[config.mk]
export PLATFORM = ihp-sg13g2
export DESIGN_NAME = keypad_scanner
export DESIGN_NICKNAME = d
export VERILOG_FILES = /design/src/rtl/keypad_scanner.sv
export SDC_FILE = /design/constraint.sdc
export NUM_CORES = 1
export LEC_CHECK = 0
export BUFFER_PORTS_ARGS = -buffer_cell sg13g2_buf_2
export CAP_MARGIN = 10
export CORE_ASPECT_RATIO = 1.75
export CORE_MARGIN = 30
export CORE_UTILIZATION = 50
export DETAILED_ROUTE_END_ITERATION = 16
export PLACE_DENSITY_LB_ADDON = 0.05
export SLEW_MARGIN = 40
export SYNTH_ARGS = -nofsm -noshare
export SYNTH_HDL_FRONTEND = slang
export SYNTH_SLANG_ARGS = --single-unit
[constraint.sdc]
create_clock -name CLK -period 2.2 [get_ports CLK]
set_input_delay 0.11 -clock CLK [delete_from_list [all_inputs] [get_ports CLK]]
set_output_delay 0.11 -clock CLK [all_outputs]
set_load 0.03 [all_outputs]
[src/rtl/keypad_scanner.sv]
// keypad_scanner
//   Scans a 4x4 hex keypad one column at a time, debounces presses and
//   releases, and presents each accepted key as a hex code for a RAT input
//   port. Each accepted key also raises a one-cycle interrupt pulse.
//
// Ports
//   CLK        system clock
//   RST        synchronous active-high reset
//   ROWS[3:0]  keypad rows, active-low, asynchronous to CLK
//   KEY_ACK    one-cycle pulse from the port-read decode; clears KEY_VALID/OVERRUN
//   COLS[3:0]  column drive, active-low, exactly one bit low
//   KEY_CODE   {4'h0, hex key} of the most recent accepted key
//   KEY_VALID  high from key accept until KEY_ACK
//   INTR       one-cycle pulse per accepted key
//   OVERRUN    sticky: a key was accepted while KEY_VALID was still high
//
// state    | meaning
// ---------+---------------------------------------------------------------
// SCAN     | rotating columns, looking for exactly one low row on a tick
// DEBOUNCE | column frozen, counting ticks that repeat the captured pattern
// HELD     | key accepted, column frozen, counting all-high ticks to release
module keypad_scanner #(
   parameter int SCAN_DIV       = 100000,
   parameter int DEBOUNCE_SCANS = 4
) (
   input  logic       CLK,
   input  logic       RST,
   input  logic [3:0] ROWS,
   input  logic       KEY_ACK,
   output logic [3:0] COLS,
   output logic [7:0] KEY_CODE,
   output logic       KEY_VALID,
   output logic       INTR,
   output logic       OVERRUN
);

   localparam int DIV_W = $clog2(SCAN_DIV);
   localparam int CNT_W = $clog2(DEBOUNCE_SCANS + 1);
   localparam logic [DIV_W-1:0] DIV_LOAD = DIV_W'(SCAN_DIV - 1);
   localparam logic [CNT_W-1:0] DEB_TC   = CNT_W'(DEBOUNCE_SCANS);

   typedef enum logic [1:0] {
      ST_SCAN,
      ST_DEBOUNCE,
      ST_HELD
   } state_t;

   state_t           state_q, state_d;
   logic [3:0]       rows_meta_q, rows_meta_d;
   logic [3:0]       rows_s_q, rows_s_d;
   logic [DIV_W-1:0] div_q, div_d;
   logic [1:0]       col_q, col_d;
   logic [1:0]       row_q, row_d;
   logic [3:0]       pat_q, pat_d;
   logic [CNT_W-1:0] match_cnt_q, match_cnt_d;
   logic [CNT_W-1:0] rel_cnt_q, rel_cnt_d;
   logic [7:0]       key_code_q, key_code_d;
   logic             key_valid_q, key_valid_d;
   logic             intr_q, intr_d;
   logic             overrun_q, overrun_d;

   logic             tick;
   logic             one_low;
   logic [1:0]       row_idx;
   logic             accept;
   logic [1:0]       accept_row;

   function automatic logic [3:0] key_map(input logic [1:0] r, input logic [1:0] c);
      logic [3:0] k;
      case ({r, c})
         4'h0: k = 4'h1;  4'h1: k = 4'h2;  4'h2: k = 4'h3;  4'h3: k = 4'hA;
         4'h4: k = 4'h4;  4'h5: k = 4'h5;  4'h6: k = 4'h6;  4'h7: k = 4'hB;
         4'h8: k = 4'h7;  4'h9: k = 4'h8;  4'hA: k = 4'h9;  4'hB: k = 4'hC;
         4'hC: k = 4'hE;  4'hD: k = 4'h0;  4'hE: k = 4'hF;  default: k = 4'hD;
      endcase
      return k;
   endfunction

   // Divider is a down-counter; the tick falls on the same cycle an up-count
   // from zero would reach SCAN_DIV-1.
   assign tick = (div_q == '0);

   // Only a single low row is a press; none or several are ignored.
   always_comb begin
      one_low = 1'b1;
      row_idx = 2'd0;
      case (rows_s_q)
         4'b1110: row_idx = 2'd0;
         4'b1101: row_idx = 2'd1;
         4'b1011: row_idx = 2'd2;
         4'b0111: row_idx = 2'd3;
         default: one_low = 1'b0;
      endcase
   end

   always_comb begin
      state_d     = state_q;
      rows_meta_d = ROWS;
      rows_s_d    = rows_meta_q;
      div_d       = tick ? DIV_LOAD : div_q - DIV_W'(1);
      col_d       = col_q;
      row_d       = row_q;
      pat_d       = pat_q;
      match_cnt_d = match_cnt_q;
      rel_cnt_d   = rel_cnt_q;
      key_code_d  = key_code_q;
      key_valid_d = key_valid_q;
      intr_d      = 1'b0;
      overrun_d   = overrun_q;
      accept      = 1'b0;
      accept_row  = row_q;

      case (state_q)
         ST_SCAN: begin
            if (tick) begin
               if (one_low) begin
                  row_d = row_idx;
                  pat_d = rows_s_q;
                  if (DEBOUNCE_SCANS == 1) begin
                     accept     = 1'b1;
                     accept_row = row_idx;
                     rel_cnt_d  = '0;
                     state_d    = ST_HELD;
                  end else begin
                     match_cnt_d = CNT_W'(1);
                     state_d     = ST_DEBOUNCE;
                  end
               end else begin
                  col_d = col_q + 2'd1;
               end
            end
         end
         ST_DEBOUNCE: begin
            if (tick) begin
               if (rows_s_q == pat_q) begin
                  if (match_cnt_q + CNT_W'(1) == DEB_TC) begin
                     accept      = 1'b1;
                     match_cnt_d = '0;
                     rel_cnt_d   = '0;
                     state_d     = ST_HELD;
                  end else begin
                     match_cnt_d = match_cnt_q + CNT_W'(1);
                  end
               end else begin
                  match_cnt_d = '0;
                  col_d       = col_q + 2'd1;
                  state_d     = ST_SCAN;
               end
            end
         end
         ST_HELD: begin
            if (tick) begin
               if (rows_s_q == 4'hF) begin
                  if (rel_cnt_q + CNT_W'(1) == DEB_TC) begin
                     rel_cnt_d = '0;
                     col_d     = col_q + 2'd1;
                     state_d   = ST_SCAN;
                  end else begin
                     rel_cnt_d = rel_cnt_q + CNT_W'(1);
                  end
               end else begin
                  rel_cnt_d = '0;
               end
            end
         end
         default: state_d = ST_SCAN;
      endcase

      // Accept takes priority over a same-cycle KEY_ACK.
      if (accept) begin
         key_code_d  = {4'h0, key_map(accept_row, col_q)};
         key_valid_d = 1'b1;
         intr_d      = 1'b1;
         overrun_d   = overrun_q | key_valid_q;
      end else if (KEY_ACK) begin
         key_valid_d = 1'b0;
         overrun_d   = 1'b0;
      end
   end

   always_ff @(posedge CLK) begin
      if (RST) begin
         state_q     <= ST_SCAN;
         rows_meta_q <= 4'hF;
         rows_s_q    <= 4'hF;
         div_q       <= DIV_LOAD;
         col_q       <= 2'd0;
         row_q       <= 2'd0;
         pat_q       <= 4'hF;
         match_cnt_q <= '0;
         rel_cnt_q   <= '0;
         key_code_q  <= 8'h00;
         key_valid_q <= 1'b0;
         intr_q      <= 1'b0;
         overrun_q   <= 1'b0;
      end else begin
         state_q     <= state_d;
         rows_meta_q <= rows_meta_d;
         rows_s_q    <= rows_s_d;
         div_q       <= div_d;
         col_q       <= col_d;
         row_q       <= row_d;
         pat_q       <= pat_d;
         match_cnt_q <= match_cnt_d;
         rel_cnt_q   <= rel_cnt_d;
         key_code_q  <= key_code_d;
         key_valid_q <= key_valid_d;
         intr_q      <= intr_d;
         overrun_q   <= overrun_d;
      end
   end

   assign COLS      = ~(4'b0001 << col_q);
   assign KEY_CODE  = key_code_q;
   assign KEY_VALID = key_valid_q;
   assign INTR      = intr_q;
   assign OVERRUN   = overrun_q;

endmodule

==> impl_metrics.json, run 1 <==
{
  "worstSetupEndpoint": "col_q[1]$_SDFFE_PP0P_",
  "postCtsSetupBuffers": 0,
  "layout-area-overhead-vs-synth_pct": 13.14,
  "max-clock-path-buffers": 2,
  "report.final.slew_viol_count": 0,
  "clock_skew_ns": 0.003754,
  "floorplan.die_area_mm2": 0.02421,
  "run_status": "finished, final reports clean",
  "num_vias": 1787,
  "setup_repair_after_global_routing_missed_its_margin": "false",
  "drv_fanout": 0,
  "dp_hpwl_um": 5211,
  "globalplace.congestion": 0.4857,
  "fin_area_mm2": 0.005015,
  "power.leakage_nw": 232.6,
  "ff_to_ff_path_depth": 8,
  "regToRegSetupSlack_ns": 0.31,
  "power_density_mw_per_mm2": 304.3,
  "setup.worst_path.class": "reg -> reg",
  "post_synthesis_instance_total": 263,
  "worst_hold_startpoint": "ROWS[1]",
  "ys_top_cells_by_area": "sg13g2_dfrbpq_1 53%, sg13g2_a21oi_1 3.9%, sg13g2_or2_1 3.5%",
  "total_cts_buffers": 9,
  "worst_r2r_endpoint": "col_q[1]$_SDFFE_PP0P_",
  "num_rows": 32,
  "cts.repair.resized": 0,
  "fp.dieH_um": 184.6,
  "drt_iter0_markers": 76,
  "fp.coreArea_mm2": 0.008535,
  "worst_hold_slack_ns": 0.04224,
  "drt_drc_violations_left": 0,
  "antenna_violations_before_repair": 0,
  "final_nets": 342,
  "clock_tree.root_cell": "sg13g2_buf_4",
  "cts_tree": "done",
  "seq_area_frac_synth_pct": 53.05,
  "cp.arrival_ns": 2.00,
  "final.setup.worst_slack_ns": 0.3072,
  "timing.critical_path.from_type": "flip-flop",
  "postLayoutCoreUtil_pct": 58.76,
  "cts.reportedPaths.clkPinSlew_ns": 0.05,
  "fmaxAchievable_mhz": 528.3,
  "detailedPlace.worstSlack_ns": 0.3223,
  "vdd_ir_drop_max_mv": 2.195,
  "clock_tree.htree_level_count": 3,
  "num_ports": 22,
  "postSynthRegisterBits": 48,
  "cp_data_required_time_ns": 2.31,
  "die_width_um": 131.2,
  "tightestPinTransition_ns": 0.3846,
  "post-layout-total-power_mw": 1.526,
  "timing.hold.worst.class": "in -> reg",
  "synthesis.yosys.warnings": 1,
  "hold_viol_final": 0,
  "io_buffers": 17,
  "finalCriticalPeriod_ns": 1.893,
  "cts.sink_count": 48,
  "grt.total_usage_pct": 4.057,
  "final_cells": 333,
  "dp_cells": 324,
  "post-synth-top-area-cell": "sg13g2_dfrbpq_1",
  "path_max_fanout": 8,
  "number_of_setup_violations_in_the_final_report": 0,
  "postRouteWirelength_um": 6702,
  "max-cap-violations": 0,
  "firstDrtPassIters": 4,
  "start_util_pct": 51.93,
  "maxSlewHeadroom_pct": 84.66,
  "grt_pass1_vias": 1834,
  "average_footprint_of_a_synthesized_cell_um2": 16.85,
  "post_synth_instance_area_mm2": 0.004433,
  "synth_cell_types": 30,
  "worstSetupEndpointType": "flip-flop",
  "drt.antenna.violating_nets": 0,
  "overflow_left_after_global_routing": 0,
  "ys.flop_type": "sg13g2_dfrbpq_1",
  "grt_pass1_wl_um": 10960,
  "diodes": 0,
  "period_utilisation_layout_pct": 86.04,
  "grt_start_max_net_pins": 9,
  "critical_path.reg2reg.startpoint": "div_q[0]$_SDFF_PP1_",
  "hold_buffers": 0,
  "synth.top_cell.area_share_pct": 53.05,
  "tap_cells": 0,
  "final.setup.tns_ns": 0,
  "layout-drive-gt1-share_pct": 8.408,
  "post_drt_via_cell_ratio": 5.366,
  "insertion_delay_ns": 0.23,
  "post_dp_cell_area_mm2": 0.004884,
  "crit_path_start": "div_q[0]$_SDFF_PP1_",
  "detail_route.wl_per_cell_um": 20.13
}
## area by class of cell
type	instances	area (um^2)
timing repair buffer	28	234.1
clock buffer	9	130.6
fill	490	3520
inverter	12	65.32
multi-input combinational	184	1856
tie	52	377.4
sequential	48	2351
## cells by family after synthesis
kind of cell	Yosys count	synth area share, %
AO/OA/AOI/OAI	41	9.127
AND/OR/NAND/NOR	121	24.97
flip-flops	48	53.05
other	2	0.3275
buffers and inverters	29	4.748
multiplexers	7	2.865
XOR/XNOR	15	4.912
## report_power, final
group          switching (mW)  internal (mW)
Combinational          0.0336         0.0184
Clock                   0.176          0.150
Sequential            0.00583           1.14
Total                   0.216           1.31
## synth_stat cells, types with 5 or more instances
cell type and instances:
sg13g2_nand2b_1 15, sg13g2_nand3_1 9, sg13g2_xnor2_1 5, sg13g2_a21oi_1 19, sg13g2_nand3b_1 5, sg13g2_mux2_1 7, sg13g2_dfrbpq_1 48, sg13g2_nor2_1 20
sg13g2_nor2b_1 6, sg13g2_nand2_1 20, sg13g2_or2_1 17, sg13g2_or3_1 5, sg13g2_inv_1 12, sg13g2_xor2_1 10, sg13g2_buf_1 14, sg13g2_a21o_1 5
sg13g2_nor3_1 11, sg13g2_o21ai_1 13
## worst min path at each step
stage | end | cells past startpoint
finish | rows_meta_q[1]$_SDFF_PP1_ | 2
global placement | match_cnt_q[2]$_SDFFE_PP0P_ | 2
detailed placement | match_cnt_q[2]$_SDFFE_PP0P_ | 2
CTS | rows_meta_q[1]$_SDFF_PP1_ | 2
global route | rows_meta_q[1]$_SDFF_PP1_ | 2
floorplan | rows_meta_q[0]$_SDFF_PP1_ | 1
## worst max-delay path, stage by stage, from the launching register on
cell and delay (ns):
sg13g2_dfrbpq_1 0.22, sg13g2_or4_1 0.31, sg13g2_nor4_2 0.28, sg13g2_nand4_1 0.19
sg13g2_buf_1 0.15, sg13g2_buf_1 0.17, sg13g2_a221oi_1 0.23, sg13g2_nand3_1 0.14
sg13g2_a21oi_1 0.09
## layout by cell type, fill, tap and decap left out, drive strengths merged, types with 3 or more instances in the layout
master	count
xnor2	5
mux2	7
nor4	3
nand2b	15
a21oi	19
a21o	5
tiehi	48
buf	37
or4	3
dfrbpq	48
nor2b	6
nand3b	5
xor2	10
inv	12
nand2	20
or2	17
or3	5
nor2	21
tielo	4
nand3	9
o21ai	13
nor3	11
## flip-flops by register name, summed over array words and instances, names as in the netlist, 2 cells and up
name	count
rel_cnt_q	3
pat_q	4
match_cnt_q	3
rows_meta_q	4
accept_row	2
col_q	2
rows_s_q	4
state_q	2
div_q	17
KEY_CODE	4
## metal layers
layer   part of all wire (%)  up-vias  GRT usage, %  wire length (um)
Metal5                     0        -             0                 0
Metal4                   1.4        0             0                94
Metal3                    37       21         5.304              2454
Metal2                    62      763         11.74              4154
Metal1                     -     1003             -                 -
(Power assumes the default switching activity.)
==> run 2, diff against run 1 <==
- CTS_BUF_LIST: unset -> sg13g2_buf_8 sg13g2_buf_16
==> run 2 against run 1 <==
Effect of this change: die area is the same; clock power increased by 53%; sequential share of layout area decreased by 0.75 points; register-to-register slack barely moved; final cell count unchanged; largest cell class unchanged.
==> impl_metrics.json, run 2 (synthesis gave the netlist of run 1 again) <==
{
  "run_status": "finished, final reports clean",
  "cts.reportedPaths.clkPinSlew_ns": 0.03,
  "cts_tree": "done",
  "post_drt_via_cell_ratio": 5.393,
  "globalplace.congestion": 0.4857,
  "power.switching_fraction_pct": 14.11,
  "drt_iter0_markers": 92,
  "sequentialPowerShare_pct": 67.5,
  "fp.dieH_um": 184.6,
  "detail_route.wl_per_cell_um": 20.17,
  "power.share.clock_pct": 29.4,
  "postRouteWirelength_um": 6717,
  "combinational_cell_fraction_of_total_power_pct": 3.1,
  "largest_register_ffs": 17,
  "clock_tree.htree_level_count": 3,
  "largest-register": "div_q",
  "setup_repair_after_global_routing_missed_its_margin": "false",
  "timing.hold.worst.class": "in -> reg",
  "vdd_ir_drop_max_mv": 2.715,
  "filler_cell_count": 479,
  "layout-area-overhead-vs-synth_pct": 14.98,
  "cp_data_required_time_ns": 2.25,
  "grt_pass1_vias": 1824,
  "cts.sink_count": 48,
  "fmaxAchievable_mhz": 529.3,
  "num_ports": 22,
  "hold_buffers": 0,
  "drt_drc_violations_left": 0,
  "cp.arrival_ns": 1.94,
  "max-clock-path-buffers": 2,
  "overflow_left_after_global_routing": 0,
  "max-cap-violations": 0,
  "power_switching_uw": 240.5,
  "setup.worst_path.class": "reg -> reg",
  "grt_pass1_wl_um": 11000,
  "start_util_pct": 51.93,
  "report.final.slew_viol_count": 0,
  "antenna_violations_before_repair": 0,
  "power.leakage_nw": 231.9,
  "die_width_um": 131.2,
  "tap_cells": 0,
  "finalCriticalPeriod_ns": 1.889,
  "power_density_mw_per_mm2": 334.6,
  "final_nets": 342,
  "cts.repair.resized": 0,
  "total_cts_buffers": 9,
  "dp_hpwl_um": 5211,
  "post-layout-total-power_mw": 1.705,
  "grt.total_usage_pct": 4.111,
  "maxSlewHeadroom_pct": 84.02,
  "postCtsSetupBuffers": 0,
  "num_vias": 1796,
  "drv_fanout": 0,
  "drt.antenna.violating_nets": 0,
  "grt_start_max_net_pins": 9,
  "period_utilisation_layout_pct": 85.88,
  "worst_hold_slack_ns": 0.09961,
  "final.setup.tns_ns": 0,
  "diodes": 0,
  "final_cell_mix": "48 x sg13g2_dfrbpq_1, 48 x sg13g2_tiehi, 20 x sg13g2_nand2_1, 20 x sg13g2_nor2_1, 19 x sg13g2_a21oi_1",
  "timing.critical_path.from_type": "flip-flop",
  "clock_skew_ns": 0.002393,
  "layout-drive-gt1-share_pct": 8.408,
  "path_max_fanout": 8,
  "firstDrtPassIters": 4,
  "cellInternalPower_mw": 1.464,
  "hold_viol_final": 0,
  "worstSetupEndpointType": "flip-flop",
  "num_rows": 32,
  "fp.coreArea_mm2": 0.008535,
  "tightestPinTransition_ns": 0.4008,
  "number_of_setup_violations_in_the_final_report": 0,
  "floorplan.die_area_mm2": 0.02421,
  "insertion_delay_ns": 0.18,
  "clock_tree.root_cell": "sg13g2_buf_8",
  "io_buffers": 17
}
## run 2: changes by cell type in the layout (fill, tap and decap cells not counted)
cell / before / now
sg13g2_buf_4: 9 / 0
sg13g2_buf_8: 0 / 9
## run 2: through the flow
step	setup WS (ns)	cell area, um^2	std cells	util [%]
final	0.3107	5097	333	59.72
after global routing	0.1152	5097	333	59.72
after CTS	0.3042	5097	333	59.72
after detailed placement	0.3223	4884	324	57.23
after global placement	0.4053	4884	324	57.23
after floorplan	0.6027	4795	313	-
## run 2: power by group through the flow
stage          logic (mW)  clock network [mW]  registers (mW)
2_1_floorplan      0.0427                   0            1.16
3_3_place_gp       0.0505                   0            1.16
3_5_place_dp       0.0505                   0            1.16
4_1_cts            0.0507               0.518            1.15
5_1_grt            0.0592               0.549            1.15
6_report           0.0523               0.501            1.15
## run 2: worst paths after layout
check	slack [ns]	cells after the start	start	end
worst min-delay path	0.1	2	ROWS[1]	rows_meta_q[1]$_SDFF_PP1_
worst max-delay path	0.31	8	div_q[0]$_SDFF_PP1_	col_q[1]$_SDFFE_PP0P_
worst min register to register	0.28	2	match_cnt_q[2]$_SDFFE_PP0P_	match_cnt_q[2]$_SDFFE_PP0P_
worst max register to register	0.31	8	div_q[0]$_SDFF_PP1_	col_q[1]$_SDFFE_PP0P_
## run 2: final cells by class
| class | count | area (um^2) | area share (%) |
|---|---|---|---|
| Inverter | 12 | 65.32 | 1.282 |
| Timing Repair Buffer | 28 | 234.1 | 4.592 |
| Clock buffer | 9 | 212.3 | 4.165 |
| Tie cell | 52 | 377.4 | 7.405 |
| Multi-Input combinational cell | 184 | 1856 | 36.42 |
| Sequential cell | 48 | 2351 | 46.14 |
## run 2: worst max-delay path: stages, from the launching register on
cell and delay, ns:
sg13g2_dfrbpq_1 0.21, sg13g2_or4_1 0.31, sg13g2_nor4_2 0.28, sg13g2_nand4_1 0.19, sg13g2_buf_1 0.15, sg13g2_buf_1 0.17
sg13g2_a221oi_1 0.23, sg13g2_nand3_1 0.14, sg13g2_a21oi_1 0.09
## run 2: routing by layer
metal / GRT usage (%) / part of all wire [%] / wire length [um]
Metal2: 11.94 / 61 / 4118
Metal5: 0 / 0 / 0
Metal4: 0 / 1.4 / 94
Metal3: 5.348 / 37 / 2503
==> run 3, diff against run 2 <==
- RECOVER_POWER: unset -> 100
==> run 3 against run 2 <==
Effect of this change: maximum frequency is 2.3% lower; global-route usage stayed put; die area stayed put; utilization is 0.30 points lower; critical endpoint is now KEY_CODE[1]$_SDFFE_PP0P_; final cell count stayed put; sequential power hardly changed; register-to-register slack worse by 0.05 ns.
==> impl_metrics.json, run 3 (synthesis gave the netlist of run 1 again) <==
{
  "cts.reportedPaths.clkPinSlew_ns": 0.03,
  "report.final.slew_viol_count": 0,
  "start_util_pct": 51.93,
  "drt.antenna.violating_nets": 0,
  "grt_start_max_net_pins": 9,
  "layout-area-overhead-vs-synth_pct": 14.41,
  "postCtsSetupBuffers": 0,
  "cp.arrival_ns": 1.99,
  "num_vias": 1805,
  "ff_to_ff_path_depth": 8,
  "num_ports": 22,
  "grt_pass1_vias": 1824,
  "fin_area_mm2": 0.005071,
  "worstHoldPathCells": 2,
  "max-cap-violations": 0,
  "timing.critical_path.from_type": "flip-flop",
  "slowest_delay_ns": 0.31,
  "clock_tree.htree_level_count": 3,
  "fmaxAchievable_mhz": 516.9,
  "detail_route.wl_per_cell_um": 20.05,
  "final.setup.tns_ns": 0,
  "worst_hold_startpoint": "ROWS[1]",
  "final_cell_mix": "48 x sg13g2_dfrbpq_1, 48 x sg13g2_tiehi, 23 x sg13g2_buf_1",
  "maxSlewHeadroom_pct": 84.02,
  "antenna_violations_before_repair": 0,
  "largest_register_ffs": 17,
  "power.leakage_nw": 231.2,
  "overflow_left_after_global_routing": 0,
  "floorplan.die_area_mm2": 0.02421,
  "critical_path.reg2reg.startpoint": "div_q[0]$_SDFF_PP1_",
  "hold_buffers": 0,
  "die_width_um": 131.2,
  "power_density_mw_per_mm2": 336.2,
  "diodes": 0,
  "dp_hpwl_um": 5211,
  "worstSetupEndpointType": "flip-flop",
  "globalplace.congestion": 0.4857,
  "io_buffers": 17,
  "layout-drive-gt1-share_pct": 4.505,
  "cts.sink_count": 48,
  "cp_data_required_time_ns": 2.26,
  "insertion_delay_ns": 0.18,
  "grt_pass1_wl_um": 11000,
  "power.switching_fraction_pct": 14.11,
  "drt_iter0_markers": 95,
  "clock_skew_ns": 0.002489,
  "vdd_ir_drop_max_mv": 2.716,
  "post-layout-total-power_mw": 1.705,
  "critical_path.cell_chain": "or4_1, nor4_2, nand4_1, buf_1, buf_1, nor2_1, mux2_1, nor2b_1",
  "cts_tree": "done",
  "fp.dieH_um": 184.6,
  "tap_cells": 0,
  "postRouteWirelength_um": 6676,
  "drv_fanout": 0,
  "largest-register": "div_q",
  "firstDrtPassIters": 4,
  "final_nets": 342,
  "drt_drc_violations_left": 0,
  "timing.critical_path.slowest_stage_cell": "sg13g2_or4_1",
  "num_rows": 32,
  "clock_tree.root_cell": "sg13g2_buf_8",
  "power_switching_uw": 240.6,
  "cts.repair.resized": 0,
  "number_of_setup_violations_in_the_final_report": 0,
  "cellInternalPower_mw": 1.464,
  "sequentialPowerShare_pct": 67.6,
  "power.share.clock_pct": 29.4,
  "setup_repair_after_global_routing_missed_its_margin": "false",
  "fp.coreArea_mm2": 0.008535,
  "regToRegSetupSlack_ns": 0.27,
  "post_dp_cell_area_mm2": 0.004884,
  "period_utilisation_layout_pct": 87.93,
  "tightestPinTransition_ns": 0.4008,
  "run_status": "finished, final reports clean",
  "most_used_cell_along_the_critical_path": "sg13g2_buf_1",
  "critical-path-top-delay-family": "simple AND/OR/NAND/NOR gates",
  "post_drt_via_cell_ratio": 5.420,
  "total_cts_buffers": 9,
  "worst_r2r_endpoint": "KEY_CODE[1]$_SDFFE_PP0P_",
  "combinational_cell_fraction_of_total_power_pct": 3.0,
  "number_of_buffer_and_inverter_instances_along_the_worst_setup_path": 2,
  "worstHoldEndpoint": "rows_meta_q[1]$_SDFF_PP1_",
  "hold_viol_final": 0,
  "grt.total_usage_pct": 4.111,
  "path_max_fanout": 8,
  "setup.worst_path.class": "reg -> reg",
  "finalCriticalPeriod_ns": 1.935,
  "timing.hold.worst.class": "in -> reg",
  "max-clock-path-buffers": 2
}
## run 3: cell types whose count changed in the layout (fill, tap and decap cells not counted)
cell           delta
sg13g2_buf_1     +12
sg13g2_nor2_1     +1
sg13g2_nor2_2     -1
sg13g2_buf_2     -12
## run 3: stage by stage
step                util (%)  hold slack (ns)  setup WS [ns]  instances
floorplan                  -           0.2152         0.6027        313
global placement       57.23           0.2659         0.4053        324
detailed placement     57.23           0.2667         0.3223        324
CTS                    59.72          0.08707         0.3042        333
global route           59.42          0.08176        0.05985        333
finish                 59.42          0.09962         0.2655        333
## run 3: metal layers
metal | track usage (%) | routed length (um)
Metal2 | 11.94 | 4076
Metal3 | 5.348 | 2472
Metal4 | 0 | 112
Metal5 | 0 | 16
## run 3: area by class of cell
type                            count  area [um^2]
Inverter                           12        65.32
Sequential cell                    48         2351
Multi-Input combinational cell    184         1853
Fill cell                         490         3464
Clock buffer                        9        212.3
Timing Repair Buffer               28        212.3
Tie cell                           52        377.4
## run 3: worst max path at each step
stage | from | end | cells past startpoint
6_report | div_q[0]$_SDFF_PP1_ | KEY_CODE[1]$_SDFFE_PP0P_ | 8
5_1_grt | div_q[0]$_SDFF_PP1_ | KEY_CODE[1]$_SDFFE_PP0P_ | 8
4_1_cts | div_q[0]$_SDFF_PP1_ | col_q[1]$_SDFFE_PP0P_ | 8
2_1_floorplan | div_q[0]$_SDFF_PP1_ | col_q[0]$_SDFFE_PP0P_ | 8
3_3_place_gp | div_q[0]$_SDFF_PP1_ | col_q[1]$_SDFFE_PP0P_ | 8
3_5_place_dp | div_q[0]$_SDFF_PP1_ | col_q[1]$_SDFFE_PP0P_ | 8
## run 3: power groups by stage
stage	logic (mW)	registers (mW)	clock network (mW)
after floorplan	0.0427	1.16	0
after global placement	0.0505	1.16	0
after detailed placement	0.0505	1.16	0
after CTS	0.0507	1.15	0.518
after global routing	0.0590	1.15	0.549
final	0.0520	1.15	0.501
## run 3: worst reg2reg max path, stage delays in order, from the launching register on
cell and delay (ns):
sg13g2_dfrbpq_1 0.21, sg13g2_or4_1 0.31, sg13g2_nor4_2 0.28, sg13g2_nand4_1 0.19, sg13g2_buf_1 0.15, sg13g2_buf_1 0.17, sg13g2_nor2_1 0.24, sg13g2_mux2_1 0.21
sg13g2_nor2b_1 0.07
